**config.mk**
```make
export PLATFORM = asap7
export DESIGN_NAME = display_select_sequencer
export DESIGN_NICKNAME = d
export VERILOG_FILES = /design/src/rtl/display_select_sequencer.sv
export SDC_FILE = /design/constraint.sdc
export NUM_CORES = 1
export LEC_CHECK = 0
export BUFFER_PORTS_ARGS = -buffer_cell BUFx4_ASAP7_75t_R
export CAP_MARGIN = 30
export CORE_MARGIN = 1
export CORE_UTILIZATION = 39
export CORNER = BC
export DETAILED_ROUTE_END_ITERATION = 6
export GPL_TIMING_DRIVEN = 0
export PLACE_DENSITY = 0.53
export REMOVE_ABC_BUFFERS = 1
export SKIP_LAST_GASP = 1
export SLEW_MARGIN = 20
export SYNTH_ARGS = -nofsm -noshare
export SYNTH_HDL_FRONTEND = slang
export SYNTH_SLANG_ARGS = --single-unit
export TNS_END_PERCENT = 10
```
**constraint.sdc**
```tcl
# times in ps, capacitances in fF
create_clock -name Clock -period 670 [get_ports Clock]
set_input_delay 33.5 -clock Clock [delete_from_list [all_inputs] [get_ports Clock]]
set_output_delay 33.5 -clock Clock [all_outputs]
set_load 1 [all_outputs]
```
**src/rtl/display_select_sequencer.sv**
```systemverilog
// Display mux select sequencer: debounced manual stepping or timed auto scan
// with blanking between sources, plus freeze, direct load and wrap pulse.
module display_select_sequencer #(
    parameter int unsigned NUM_SELECTS     = 21,
    parameter int unsigned DWELL_CYCLES    = 50_000_000,
    parameter int unsigned BLANK_CYCLES    = 5_000_000,
    parameter int unsigned DEBOUNCE_CYCLES = 1_000_000
) (
    input  logic       Clock,
    input  logic       Reset_n,
    input  logic       Step_n,
    input  logic       Auto_Mode,
    input  logic       Freeze,
    input  logic       Load,
    input  logic [4:0] Load_Value,
    output logic [4:0] Display_Select,
    output logic       Display_Enable,
    output logic       Scan_Wrap,
    output logic [1:0] State_Out
);

    localparam int unsigned SEL_W   = 5;
    localparam int unsigned DWELL_W = (DWELL_CYCLES > 1)    ? $clog2(DWELL_CYCLES)    : 1;
    localparam int unsigned BLANK_W = (BLANK_CYCLES > 1)    ? $clog2(BLANK_CYCLES)    : 1;
    localparam int unsigned DEB_W   = (DEBOUNCE_CYCLES > 1) ? $clog2(DEBOUNCE_CYCLES) : 1;

    localparam logic [SEL_W-1:0]   SEL_LAST   = SEL_W'(NUM_SELECTS - 1);
    localparam logic [DWELL_W-1:0] DWELL_LAST = DWELL_W'(DWELL_CYCLES - 1);
    localparam logic [BLANK_W-1:0] BLANK_LAST = BLANK_W'(BLANK_CYCLES - 1);
    localparam logic [DEB_W-1:0]   DEB_LAST   = DEB_W'(DEBOUNCE_CYCLES - 1);

    typedef enum logic [1:0] {
        ST_MANUAL = 2'd0,
        ST_SHOW   = 2'd1,
        ST_BLANK  = 2'd2
    } state_t;

    // Pushbutton conditioning
    logic             sync_1;
    logic             sync_2;
    logic             deb_level;
    logic [DEB_W-1:0] deb_cnt;
    logic             step_pulse;

    // Sequencer state
    state_t             state;
    state_t             state_nxt;
    logic [SEL_W-1:0]   sel;
    logic [SEL_W-1:0]   sel_nxt;
    logic               enable;
    logic               wrap;
    logic               wrap_nxt;
    logic [DWELL_W-1:0] dwell;
    logic [DWELL_W-1:0] dwell_nxt;
    logic [BLANK_W-1:0] blank;
    logic [BLANK_W-1:0] blank_nxt;

    logic [SEL_W-1:0]   adv_sel;
    logic               adv_wrap;
    logic               load_ok;

    // Synchronize the raw button, then require DEBOUNCE_CYCLES of disagreement before flipping
    always_ff @(posedge Clock or negedge Reset_n) begin
        if (!Reset_n) begin
            sync_1     <= 1'b1;
            sync_2     <= 1'b1;
            deb_level  <= 1'b1;
            deb_cnt    <= '0;
            step_pulse <= 1'b0;
        end else begin
            sync_1     <= Step_n;
            sync_2     <= sync_1;
            step_pulse <= 1'b0;
            if (sync_2 == deb_level) begin
                deb_cnt <= '0;
            end else if (deb_cnt == DEB_LAST) begin
                deb_level  <= sync_2;
                deb_cnt    <= '0;
                // Only a press (1 -> 0) produces a step event
                step_pulse <= deb_level;
            end else begin
                deb_cnt <= deb_cnt + DEB_W'(1);
            end
        end
    end

    assign adv_wrap = (sel == SEL_LAST);
    assign adv_sel  = adv_wrap ? '0 : sel + SEL_W'(1);
    assign load_ok  = Load && (32'(Load_Value) < NUM_SELECTS);

    // Sequencer state register
    always_ff @(posedge Clock or negedge Reset_n) begin
        if (!Reset_n) begin
            state  <= ST_MANUAL;
            sel    <= '0;
            enable <= 1'b0;
            wrap   <= 1'b0;
            dwell  <= '0;
            blank  <= '0;
        end else begin
            state  <= state_nxt;
            sel    <= sel_nxt;
            enable <= (state_nxt == ST_BLANK);
            wrap   <= wrap_nxt;
            dwell  <= dwell_nxt;
            blank  <= blank_nxt;
        end
    end

    // Next state: Freeze > Load > auto exit > step > timers
    always_comb begin
        state_nxt = state;
        sel_nxt   = sel;
        wrap_nxt  = 1'b0;
        dwell_nxt = dwell;
        blank_nxt = blank;

        if (Freeze) begin
            state_nxt = state;
        end else if (load_ok) begin
            sel_nxt = Load_Value;
            if (state != ST_MANUAL) begin
                state_nxt = ST_SHOW;
                dwell_nxt = '0;
            end
        end else if ((state != ST_MANUAL) && !Auto_Mode) begin
            state_nxt = ST_MANUAL;
        end else begin
            case (state)
                ST_MANUAL: begin
                    if (step_pulse) begin
                        sel_nxt  = adv_sel;
                        wrap_nxt = adv_wrap;
                    end
                    if (Auto_Mode) begin
                        state_nxt = ST_SHOW;
                        dwell_nxt = '0;
                    end
                end
                ST_SHOW: begin
                    if (step_pulse) begin
                        sel_nxt   = adv_sel;
                        wrap_nxt  = adv_wrap;
                        dwell_nxt = '0;
                    end else if (dwell == DWELL_LAST) begin
                        state_nxt = ST_BLANK;
                        blank_nxt = '0;
                    end else begin
                        dwell_nxt = dwell + DWELL_W'(1);
                    end
                end
                ST_BLANK: begin
                    if (blank == BLANK_LAST) begin
                        sel_nxt   = adv_sel;
                        wrap_nxt  = adv_wrap;
                        state_nxt = ST_SHOW;
                        dwell_nxt = '0;
                    end else begin
                        blank_nxt = blank + BLANK_W'(1);
                    end
                end
                default: begin
                    state_nxt = ST_MANUAL;
                end
            endcase
        end
    end

    assign Display_Select = sel;
    assign Display_Enable = enable;
    assign Scan_Wrap      = wrap;
    assign State_Out      = state;

endmodule

```
**asap7_excerpts/config.mk**
```make
# Some lines of asap7/config.mk
# The design's config.mk overrides what is set with ?=.
export DONT_USE_CELLS          = *x1p*_ASAP7* *xp*_ASAP7*
export DONT_USE_CELLS          += SDF* ICG*
export MIN_ROUTING_LAYER       ?= M2
export MIN_CLK_ROUTING_LAYER   ?= M4
export MAX_ROUTING_LAYER       ?= M7
```
**asap7_excerpts/tech.lef**
```lef
# Some lines of asap7/lef/asap7_tech_1x_201209.lef
LAYER M1
  TYPE ROUTING ;
  DIRECTION VERTICAL ;
  PITCH 0.036 ;
  WIDTH 0.018 ;
END M1
LAYER M2
  TYPE ROUTING ;
  DIRECTION HORIZONTAL ;
  WIDTH 0.018 ;
  PITCH 0.045 0.036 ;
END M2
LAYER M3
  TYPE ROUTING ;
  DIRECTION VERTICAL ;
  PITCH 0.036 ;
  WIDTH 0.018 ;
END M3
LAYER M4
  TYPE ROUTING ;
  DIRECTION HORIZONTAL ;
  PITCH 0.048 ;
  WIDTH 0.024 ;
END M4
LAYER M5
  TYPE ROUTING ;
  DIRECTION VERTICAL ;
  PITCH 0.048 ;
  WIDTH 0.024 ;
END M5
LAYER M6
  TYPE ROUTING ;
  DIRECTION HORIZONTAL ;
  PITCH 0.064 ;
  WIDTH 0.032 ;
END M6
LAYER M7
  TYPE ROUTING ;
  DIRECTION VERTICAL ;
  PITCH 0.064 ;
  WIDTH 0.032 ;
  TYPE ROUTING ;
  DIRECTION VERTICAL ;
END M7
# Some lines of asap7/lef/asap7sc7p5t_28_R_1x_220121a.lef
SITE asap7sc7p5t
  CLASS CORE ;
  SIZE 0.054 BY 0.270 ;
END asap7sc7p5t
```
**asap7_excerpts/setRC.tcl**
```tcl
# Some lines of asap7/setRC.tcl
# kohm/um and fF/um, for estimates until the routed wires are extracted.
set_layer_rc -layer M2 -resistance 4.62311E-02 -capacitance 1.84542E-01
set_layer_rc -layer M3 -resistance 3.63251E-02 -capacitance 1.53955E-01
set_layer_rc -layer M4 -resistance 2.03083E-02 -capacitance 1.89434E-01
set_layer_rc -layer M5 -resistance 1.93005E-02 -capacitance 1.71593E-01
set_layer_rc -layer M6 -resistance 1.18619E-02 -capacitance 1.76146E-01
set_layer_rc -layer M7 -resistance 1.25311E-02 -capacitance 1.47030E-01
set_wire_rc -signal -resistance 3.23151E-02 -capacitance 1.73323E-01
set_wire_rc -clock -resistance 5.13971E-02 -capacitance 1.44549E-01
```
**asap7_excerpts/cells.lib**
```liberty
/* Excerpt of the cell library that the flow read, with its values unchanged. Cells: for some kinds
   of gate, the type with the most total area after synthesis (run 1). Some cells of the worst setup
   path after synthesis (run 1) are included. Delay tables are given for some arcs of that path.
   Units and nominal conditions, the same in each file, are given once. Other cells, attributes and
   tables are omitted. */
/* asap7/lib/NLDM/asap7sc7p5t_OA_RVT_FF_nldm_211120.lib.gz */
library (asap7sc7p5t_OA_RVT_FF_nldm_211120) {
  delay_model : table_lookup;
  capacitive_load_unit (1,ff);
  leakage_power_unit : "1pW";
  time_unit : "1ps";
  voltage_unit : "1V";
  nom_temperature : 0;
  nom_voltage : 0.77;
  operating_conditions (PVT_0P77V_0C) {
    process : 1;
    temperature : 0;
    voltage : 0.77;
  }
  lu_table_template (delay_template_7x7_x1) {
    variable_1 : input_net_transition;
    variable_2 : total_output_net_capacitance;
  }
  cell (OA31x2_ASAP7_75t_R) {
    area : 0.2187;
    pin (Y) {
      direction : output;
      function : "(A1 * B1) + (A2 * B1) + (A3 * B1)";
      timing () {
        related_pin : "A2";
        timing_sense : positive_unate;
        timing_type : combinational;
        cell_rise (delay_template_7x7_x1) {
          index_1 ("5, 10, 20, 40, 80, 160, 320");
          index_2 ("1.44, 2.88, 5.76, 11.52, 23.04, 46.08, 92.16");
          values ( \
            "19.4808, 22.2113, 26.7857, 34.9397, 50.399, 80.8977, 141.731", \
            "20.7572, 23.5001, 28.0835, 36.2286, 51.6879, 82.193, 143.021", \
            "23.7169, 26.425, 31.002, 39.1537, 54.6175, 85.1224, 145.956", \
            "28.6597, 31.4174, 36.0283, 44.1448, 59.6204, 90.1022, 150.946", \
            "35.4879, 38.3288, 42.979, 51.1985, 66.8201, 97.3709, 158.22", \
            "44.9275, 48.0804, 52.866, 61.1982, 76.7234, 107.439, 168.484", \
            "58.7708, 62.1751, 67.3784, 75.8754, 91.5315, 122.068, 182.979" \
          );
        }
      }
    }
    pin (A1) {
      direction : input;
      capacitance : 0.976859;
    }
    pin (A2) {
      direction : input;
      capacitance : 0.981166;
    }
    pin (A3) {
      direction : input;
      capacitance : 1.15869;
    }
    pin (B1) {
      direction : input;
      capacitance : 0.556164;
    }
  }
  cell (OAI21x1_ASAP7_75t_R) {
    area : 0.11664;
    leakage_power () {
      value : 91.5746;
    }
    pin (Y) {
      direction : output;
      function : "(!A1 * !A2) + (!B)";
    }
    pin (A1) {
      direction : input;
      capacitance : 1.23921;
    }
    pin (A2) {
      direction : input;
      capacitance : 1.07892;
    }
    pin (B) {
      direction : input;
      capacitance : 1.37889;
    }
  }
}
/* asap7/lib/NLDM/asap7sc7p5t_SIMPLE_RVT_FF_nldm_211120.lib.gz */
library (asap7sc7p5t_SIMPLE_RVT_FF_nldm_250407) {
  lu_table_template (delay_template_7x7) {
    variable_1 : input_net_transition;
    variable_2 : total_output_net_capacitance;
  }
  cell (AND3x1_ASAP7_75t_R) {
    area : 0.08748;
    cell_leakage_power : 64.4823;
    leakage_power () {
      value : 64.4823;
    }
    pin (Y) {
      direction : output;
      function : "(A * B * C)";
    }
    pin (A) {
      direction : input;
      capacitance : 0.653322;
    }
    pin (B) {
      direction : input;
      capacitance : 0.612447;
    }
    pin (C) {
      direction : input;
      capacitance : 0.645417;
    }
  }
  cell (OR3x2_ASAP7_75t_R) {
    area : 0.10206;
    pin (Y) {
      direction : output;
      function : "(A) + (B) + (C)";
      timing () {
        related_pin : "C";
        timing_sense : positive_unate;
        timing_type : combinational;
        cell_fall (delay_template_7x7) {
          index_1 ("5, 10, 20, 40, 80, 160, 320");
          index_2 ("1.44, 2.88, 5.76, 11.52, 23.04, 46.08, 92.16");
          values ( \
            "24.4282, 27.352, 32.0677, 39.999, 54.1627, 81.231, 134.858", \
            "25.3237, 28.2422, 32.9567, 40.8896, 55.0685, 82.1443, 135.765", \
            "27.023, 29.9376, 34.6591, 42.5824, 56.7753, 83.8553, 137.487", \
            "29.9781, 32.9546, 37.7433, 45.7129, 59.8987, 86.976, 140.602", \
            "34.5943, 37.6557, 42.5685, 50.7063, 65.0995, 92.2696, 145.905", \
            "42.199, 45.4343, 50.6399, 58.895, 73.4605, 100.756, 154.493", \
            "55.0278, 58.5305, 64.044, 72.8799, 87.8003, 115.302, 169.005" \
          );
        }
      }
    }
    pin (A) {
      direction : input;
      capacitance : 0.654571;
    }
    pin (B) {
      direction : input;
      capacitance : 0.613134;
    }
    pin (C) {
      direction : input;
      capacitance : 0.643408;
    }
  }
}
/* asap7/lib/NLDM/asap7sc7p5t_SEQ_RVT_FF_nldm_220123.lib */
library (asap7sc7p5t_SEQ_RVT_FF_nldm_220123) {
  cell (DFFASRHQNx1_ASAP7_75t_R) {
    area : 0.37908;
    leakage_power () {
      value : 190.671;
    }
    pin (QN) {
      direction : output;
      function : "IQN";
    }
    pin (CLK) {
      direction : input;
      capacitance : 0.503152;
    }
    pin (D) {
      direction : input;
      capacitance : 0.623429;
    }
    pin (RESETN) {
      direction : input;
      capacitance : 0.802909;
    }
    pin (SETN) {
      direction : input;
      capacitance : 1.16446;
    }
    ff (IQN,IQNN) {
      clear : "!SETN";
      clocked_on : "CLK";
      next_state : "!D";
      preset : "!RESETN";
    }
  }
}
```
## After elaboration in Yosys (flattened, before gate mapping)

Cells that the tools add are included.

- Flip-flop bits (word level): 82
- Input bits: 11
- Output and inout port bits: 9
- Logic and storage cells: 87

- $lt $le $gt $ge: 1
- Add/subtract/negate cells: 4
- Multiplexer cells: 37
- Equal/unequal tests: 17
- Reductions and logical operators: 13
- Bitwise logic cells: 4

Operators by type and width:

| kind | count |
|---|---|
| 26-bit 2-to-1 mux | 7 |
| 26-bit one-hot mux with 3 select lines | 1 |
| 23-bit 2-to-1 mux | 3 |
| 23-bit one-hot mux with 2 select lines | 1 |
| 20-bit 2-to-1 mux | 2 |
| 26-bit by 1-bit adder with 26-bit output (second input constant) | 1 |
| 26-bit == test (second input constant) | 1 |
| 5-bit 2-to-1 mux | 5 |
| 23-bit by 1-bit adder with 23-bit output (second input constant) | 1 |
| 23-bit == test (second input constant) | 1 |
| 20-bit by 1-bit adder with 20-bit output (second input constant) | 1 |
| 20-bit == test (second input constant) | 1 |
| 2-bit 2-to-1 mux | 8 |
| 7-bit AND reduction | 2 |
| 5-bit one-hot mux with 2 select lines | 1 |
| 2-bit != test (second input constant) | 4 |
| 1-bit 2-to-1 mux | 7 |
| 3-bit != test (second input constant) | 2 |
| 2-bit one-hot mux with 3 select lines | 1 |
| 5-bit by 1-bit adder with 5-bit output (second input constant) | 1 |
| 5-bit == test (second input constant) | 1 |
| 5-bit less-than comparator (second input constant) | 1 |
| 5-bit AND reduction | 1 |
| 2-bit == test (second input constant) | 2 |
| other kinds (15) | 20 |

## Depth between registers and ports, before layout

Gate-level depths: netlist (run 1).

- Depth in word-level cells: 8
- Depth in mapped cells: 10
- Depth with buffers taken out: 6

## Worst setup path before layout (run 1)

OpenSTA, ideal clock, no wires.

- Path kind: flip-flop to flip-flop
- Start: reg dwell[0]
- End: reg dwell[20]
- Setup time: 14.8 ps
- Path slack: 387.3 ps
- Path buffers: 4
- Data required time: 655.2 ps
- Period minus slack after synthesis: 282.7 ps
- Arrival: 268.0 ps
- Cell stages (with the launch flop): 11
- Cells stage by stage: DFFASRHQNx1 > BUFx6f > OR5x1 > BUFx6f > OR3x2 > OR5x1 > BUFx3 > AO32x2 > NOR2x2 > BUFx6f > OA31x2

- Longest elaborated chain between the ends: 6
- Elaborated cells on any way between the ends: 9
- Classes of those cells: add/sub (1); eq/ne (2); mux (5); reduce/logical (1)

Ends and longest elaborated chain:

| element | line | source |
|---|---|---|
| from (decl) | 53 | `logic [DWELL_W-1:0] dwell;` |
| from (signal assigned) | 105 | `dwell <= dwell_nxt;` |
| 26-bit by 1-bit adder with 26-bit output | 149 | `dwell_nxt = dwell + DWELL_W'(1);` |
| 26-bit 2-to-1 mux | 145 | `end else if (dwell == DWELL_LAST) begin` |
| 26-bit 2-to-1 mux | 141 | `if (step_pulse) begin` |
| 26-bit one-hot mux with 3 select lines | 129 | `case (state)` |
| 26-bit 2-to-1 mux | 126 | `end else if ((state != ST_MANUAL) && !Auto_Mode) begin` |
| 26-bit 2-to-1 mux | 120 | `end else if (load_ok) begin` |

Parallel ways exist; a longest one is shown, timed or not. The select of a mux whose other input is x is not followed.
A chain may end at the register's enable or synchronous reset.

## Final worst setup path (run 1)

- Start: reg dwell[0]
- End: reg dwell[15]

Same word-level chain as after synthesis.

## Use of the excerpt's cells after synthesis (run 1)

Instances and area:

| cell type | count | area of all instances (sq um) |
|---|---|---|
| DFFASRHQNx1 | 82 | 31.085 |
| AND3x1 | 37 | 3.237 |
| OAI21x1 | 26 | 3.033 |
| OA31x2 | 8 | 1.750 |
| OR3x2 | 3 | 0.306 |
| other types (34) | 347 | 32.513 |
| total | 503 | 71.923 |

## Cell delays on the worst setup path before layout (run 1)

OpenSTA, ideal clock, no wires.

- Path kind: flip-flop to flip-flop
- Launch clock arrival: 0.0 ps

Arcs:

| cell type | arc | edges | input transition (ps) | fanout | load capacitance (fF) | cell delay (ps) | arrival at the output (ps) |
|---|---|---|---|---|---|---|---|
| DFFASRHQNx1 | CLK to QN | rise to fall | 0.0 | 1 | 1.33 | 38.3 | 38.3 |
| BUFx6f | A to Y | fall to fall | 18.3 | 6 | 5.71 | 17.5 | 55.8 |
| OR5x1 | E to Y | fall to fall | 8.6 | 1 | 1.33 | 34.8 | 90.6 |
| BUFx6f | A to Y | fall to fall | 14.9 | 8 | 6.72 | 17.0 | 107.6 |
| OR3x2 | C to Y | fall to fall | 9.3 | 4 | 3.48 | 29.1 | 136.7 |
| OR5x1 | B to Y | fall to fall | 15.7 | 1 | 0.69 | 29.6 | 166.3 |
| BUFx3 | A to Y | fall to fall | 11.4 | 5 | 4.88 | 17.7 | 184.1 |
| AO32x2 | B1 to Y | fall to fall | 11.4 | 5 | 5.34 | 34.1 | 218.1 |
| NOR2x2 | B to Y | fall to rise | 20.1 | 5 | 3.19 | 12.5 | 230.7 |
| BUFx6f | A to Y | rise to rise | 16.1 | 10 | 8.58 | 17.4 | 248.1 |
| OA31x2 | A2 to Y | rise to rise | 12.1 | 1 | 0.62 | 19.8 | 267.9 |

- Arrival: 267.9 ps
- Data required time: 655.2 ps
- Path slack: 387.3 ps

==> flow_summary.json, run 1 <==
{
  "status": "complete, no violations",
  "powerDensity_nw_per_um2": 4950,
  "pin_count": 20,
  "grt_pass1_wl_um": 2210,
  "p_seq_frac": 0.445,
  "slowest_stage": "DFFASRHQNx1",
  "grt_pass1_vias": 4580,
  "synthCells": 503,
  "period_share": 0.530,
  "grt_setup_unrepaired": "no",
  "avgRoutedWirePerCell_um": 1.92,
  "critPathKind": "register to register",
  "post-route-util": 0.434,
  "num_vias": 4913,
  "core-area_um2": 183,
  "setup_violations": 0,
  "crit_top_cell": "OR5x1",
  "dp.cells": 679,
  "crit_required_ps": 705,
  "syn_area_um2": 71.9,
  "synth-seq-cells": 82,
  "synth_comb_area_leader": "simple AND/OR/NAND/NOR gates",
  "place.gp.congestion": 0.547,
  "synthArstFlopShare": 1.00,
  "pwr-share-clk": 0.269,
  "via_per_inst": 7.06,
  "rows": 50,
  "slew_violations": 0,
  "grt_max_degree": 83,
  "ys_types": 39,
  "wl_m2_um": 591,
  "slowest_delay_ps": 62,
  "first_pass_iters": 3,
  "layout-drive-gt1-share": 0.221,
  "whs_ps": 4.00,
  "avgSynthCellArea_um2": 0.143,
  "pwr-share-comb": 0.286,
  "hold_violations": 0,
  "synthAdderAreaFrac": 0.00182,
  "synth_area_leaders": "DFFASRHQNx1 43%, AND3x1 4.5%, OAI21x1 4.2%",
  "wl_um": 1340,
  "worstMarginPinSlew_ps": 188,
  "dp_hpwl_um": 901,
  "p_sw_frac": 0.388,
  "ys_warn_count": 1,
  "tritoncts": "built",
  "drcViolationCount": 0,
  "cts_root_buffer": "BUFx4",
  "fmax_mhz": 2820,
  "ctsResizeCount": 0,
  "wl_m3_um": 652,
  "setup_tns_ps": 0,
  "cts_sinks": 82,
  "max-cap-violations": 0,
  "slew_headroom": 0.411,
  "cts-htree-levels": 3,
  "synth.yosys.seq_area_share": 0.432,
  "drt_iter0_markers": 232,
  "crit_fanout": 14,
  "finalNonFillerCells": 696,
  "yosys.area_share.xor_xnor": 0.0178,
  "fin_skew_ps": 3.92,
  "crit_arrival_ps": 390,
  "area_delta_synth_final_pct": 10.5,
  "hp-class": "input port to asynchronous set/reset pin",
  "yosysTopAreaCellShare": 0.432,
  "antenna_cells": 0,
  "period_minus_slack_ps": 355,
  "leakage_uw": 0.0389,
  "die_h_um": 15.6,
  "dieArea_um2": 243,
  "clk_pin_slew_worst_paths_ps": 20,
  "synth-simple-area-share": 0.276,
  "end_kind": "register",
  "p_switching_uw": 153,
  "p_int_uw": 241,
  "initial_core_util": 0.393,
  "ir_drop_mv": 1.15,
  "synth-compound-area-share": 0.203,
  "synth_commonest_cells": "82 x DFFASRHQNx1, 57 x INVx1, 37 x AND3x1, 30 x NAND2x1, 28 x OR3x1",
  "portBuffers": 19,
  "cts_made_buffers": 9,
  "startpoint_type": "register",
  "track_usage": 0.0690,
  "crit_chain": "OR5x1 -> OR3x2 -> OR5x1 -> AO32x2 -> NOR2x2 -> OA31x2",
  "clock_latency_ps": 48,
  "netlist.top_cell.by_area": "DFFASRHQNx1",
  "cts-hold-fix-buffers": 2,
  "nets": 603,
  "yosys.cell_count.top_type": "DFFASRHQNx1",
  "gr-total-overflow": 0,
  "ant_nets": 0,
  "dr_wl_m4_um": 62,
  "synth-main-ff-cell": "DFFASRHQNx1",
  "die_w_um": 15.6,
  "cts_setup_buffers": 0,
  "clk_path_buf_depth": 2
}
## layout by cell type (no fill, tap or decap), types with 6 or more instances in the layout
cell type,netlist,layout
DFFASRHQNx1,82,82
AOI21x1,13,13
AND5x1,6,6
OR3x1,28,28
OA31x2,8,8
NOR2x1,21,21
OA211x2,6,6
TIEHIx1,1,82
AND2x2,21,21
OR4x1,15,15
OR5x1,13,13
OAI21x1,26,26
NAND2x1,30,30
AO21x1,21,21
OR2x2,17,17
NOR3x1,6,6
AND4x1,7,7
BUFx4,0,28
AND3x1,37,37
OA21x2,24,24
INVx1,57,57
OAI22x1,10,10
## logic make-up after synthesis
logic type | count (synthesis)
adder cells (fa/ha/maj) | 1
other | 1
flip-flops | 82
AO/OA/AOI/OAI | 121
buffers and inverters | 81
AND/OR/NAND/NOR | 209
XOR/XNOR | 8
## power groups by stage
stage	combinational, uW	clock, uW	sequential [uW]
6_report	113	106	175
4_1_cts	113	109	175
2_1_floorplan	87.9	0	175
5_1_grt	119	114	177
3_3_place_gp	112	0	179
3_5_place_dp	113	0	179
## critical path, delay by kind of cell (launching register included)
family	cells	cell delay, ps
AOI/OAI and AO/OA	2	88
DFF	1	62
and+or+nand+nor	4	181
## stage by stage
| step | worst slack (ps) | instance area, um^2 | total power, uW |
|---|---|---|---|
| after floorplan | 356 | 73.0 | 263 |
| after global placement | 322 | 77.9 | 291 |
| after detailed placement | 323 | 77.9 | 291 |
| after CTS | 318 | 79.4 | 397 |
| after global routing | 307 | 79.4 | 410 |
| final | 315 | 79.4 | 393 |
## area by class of cell
type	count	area (um^2)
inverters	57	2.49
fillers	956	104
tie cells	82	3.59
multi-input cells	339	35.9
clock inverters	4	0.335
flip-flops and latches	82	31.1
clock buffers	11	1.06
well taps	100	2.92
repair buffers	21	2.08
## metal layers
layer / vias to the layer above / part of all wire / global-route usage
M3: 153 / 0.49 / 0.133
M7: - / 0 / 0
M2: 2869 / 0.44 / 0.170
M4: 23 / 0.046 / 0.0127
M6: 0 / 0 / 0
M5: 0 / 0.023 / 0.0218
M1: 1868 / - / -
## state kept, by name, summed over array words and instances, names as in the netlist
name,count
dwell,26
State_Out,2
sync_1,1
step_pulse,1
sync_2,1
deb_cnt,20
Display_Enable,1
blank,23
Scan_Wrap,1
deb_level,1
Display_Select,5
## final timing paths
| kind | cells past startpoint | to | start | slack (ps) |
|---|---|---|---|---|
| max in group asynchronous | 1 | sync_1 | Reset_n | 574 |
| worst max register to register | 6 | dwell[15] | dwell[0] | 315 |
| min in group Clock | 2 | State_Out[0] | Freeze | 4 |
| worst min-delay path | 1 | Display_Select[4] | Reset_n | 4 |
| worst max-delay path | 6 | dwell[15] | dwell[0] | 315 |
| worst min register to register | 1 | sync_2 | sync_1 | 32 |
No activity file was read; power rests on OpenSTA's default activity.
==> inputs of run 2 (changes only) <==
- PLACE_DENSITY: 0.53 -> 0.55
- clock period: 670 -> 320 ps (I/O delays scaled with it)
==> run 2 against run 1 <==
Compared with the run above:
- the flow now finishes with violations (hold timing)
- cell area grew 1.7%
- highest routed layer unchanged
- count of clock-buffer cells in the layout up 1
- critical path depth did not move
- largest power group unchanged
- combinational power rose by 120%
==> flow_summary.json, run 2 (same netlist as run 1, synthesis figures left out) <==
{
  "dp_hpwl_um": 895,
  "num_vias": 4949,
  "grt_pass1_wl_um": 2180,
  "pin_count": 20,
  "p_switching_uw": 323,
  "grt_setup_unrepaired": "no",
  "drcViolationCount": 0,
  "pwr-share-clk": 0.296,
  "nets": 614,
  "p_sw_frac": 0.371,
  "place.gp.congestion": 0.550,
  "area_delta_synth_final_pct": 12.3,
  "die_h_um": 15.6,
  "status": "complete, but fails checks",
  "portBuffers": 19,
  "pwr-share-comb": 0.288,
  "ir_drop_mv": 3.65,
  "critPathKind": "register to register",
  "grt_max_degree": 83,
  "gr-total-overflow": 0,
  "startpoint_type": "register",
  "finalNonFillerCells": 707,
  "avgRoutedWirePerCell_um": 1.89,
  "setup_violations": 0,
  "clk_path_buf_depth": 2,
  "period_minus_slack_ps": 309,
  "slew_violations": 0,
  "max-cap-violations": 0,
  "crit_fanout": 14,
  "core-area_um2": 183,
  "regMostFlops": "dwell",
  "violations": "hold timing",
  "layout-drive-gt1-share": 0.241,
  "cts-htree-levels": 3,
  "leakage_uw": 0.0400,
  "grt_pass1_vias": 4544,
  "antenna_cells": 0,
  "top_regs": "dwell x26, blank x23, deb_cnt x20",
  "worstMarginPinSlew_ps": 254,
  "slew_headroom": 0.205,
  "dpl_cell_area_um2": 77.9,
  "clock_latency_ps": 48,
  "via_per_inst": 7.00,
  "crit_required_ps": 355,
  "rows": 50,
  "crit_arrival_ps": 344,
  "clk_pin_slew_worst_paths_ps": 19,
  "cts_root_buffer": "BUFx4",
  "ant_nets": 0,
  "p_int_uw": 547,
  "setup_tns_ps": 0,
  "layout_common_cells": "82 x DFFASRHQNx1, 82 x TIEHIx1, 57 x INVx1",
  "cts_sinks": 82,
  "powerDensity_nw_per_um2": 10800,
  "end_kind": "register",
  "wl_um": 1340,
  "period_share": 0.967,
  "largest_register_ffs": 26,
  "hp-class": "input port to asynchronous set/reset pin",
  "whs_ps": -14.0,
  "hold_violations": 13,
  "tritoncts": "built",
  "track_usage": 0.0683,
  "fin_skew_ps": 2.90,
  "post-route-cell-area_um2": 80.8,
  "first_pass_iters": 4,
  "die_w_um": 15.6,
  "cts_made_buffers": 9,
  "drt_iter0_markers": 133,
  "initial_core_util": 0.393,
  "dp.cells": 679,
  "dieArea_um2": 243,
  "fmax_mhz": 3230,
  "p_seq_frac": 0.416
}
[run 2: cell types whose count changed in the layout (fill, tap and decap cells not counted), sizes merged]
cell and change:
BUF +12, INV -1
[run 2: metrics by stage]
step | setup WS, ps | util | total power [uW]
floorplan | 6.02 | - | 550
global placement | -27.2 | 0.426 | 608
detailed placement | -26.5 | 0.426 | 610
CTS | 7.32 | 0.441 | 877
global route | 5.00 | 0.441 | 903
finish | 10.6 | 0.441 | 870
[run 2: power by group through the flow]
stage               clock network (uW)  registers (uW)  logic (uW)
floorplan                            0             366         184
global placement                     0             374         234
detailed placement                   0             374         236
CTS                                264             362         251
global route                       275             365         264
finish                             258             362         251
[run 2: worst max-delay path, stage by stage (launching register included)]
cell and delay, ps:
DFFASRHQNx1 56, OR5x2 52, OR3x2 34, OR5x2 48, AO32x2 40, NOR2x2 28, OA31x2 30
[run 2: final timing paths]
check,startpoint,endpoint,slack (ps),cells past startpoint
min,Reset_n,Display_Select[2],-14,2
max in group asynchronous,Reset_n,sync_1,208,2
max,dwell[1],dwell[13],11,6
min reg2reg,sync_1,sync_2,32,1
max reg2reg,dwell[1],dwell[13],11,6
min in group Clock,Load_Value[1],Display_Select[1],4,3
[run 2: what timing repair did]
item,in CTS,in global routing
setup buffers,3,0
hold buffers,10,0
resized for setup,2,1
pin swaps,1,0
endpoints found under the hold margin,28,0
setup endpoints to repair,27,4
[run 2: cell type report]
type | count | area, um^2
fill | 970 | 102
multi-input combinational | 339 | 36.0
sequential | 82 | 31.1
tie | 82 | 3.59
timing repair buffer | 32 | 2.93
tap | 100 | 2.92
inverter | 57 | 2.49
clock buffer | 12 | 1.46
clock inverter | 3 | 0.262
[run 2: metal layers]
metal  track usage  wire [um]  up-vias
M1               -          -     1889
M2           0.160        566     2870
M3           0.139        672      167
M4          0.0108         64       23
M5          0.0236         32        0
M6               0          0        0
M7               0          0        -
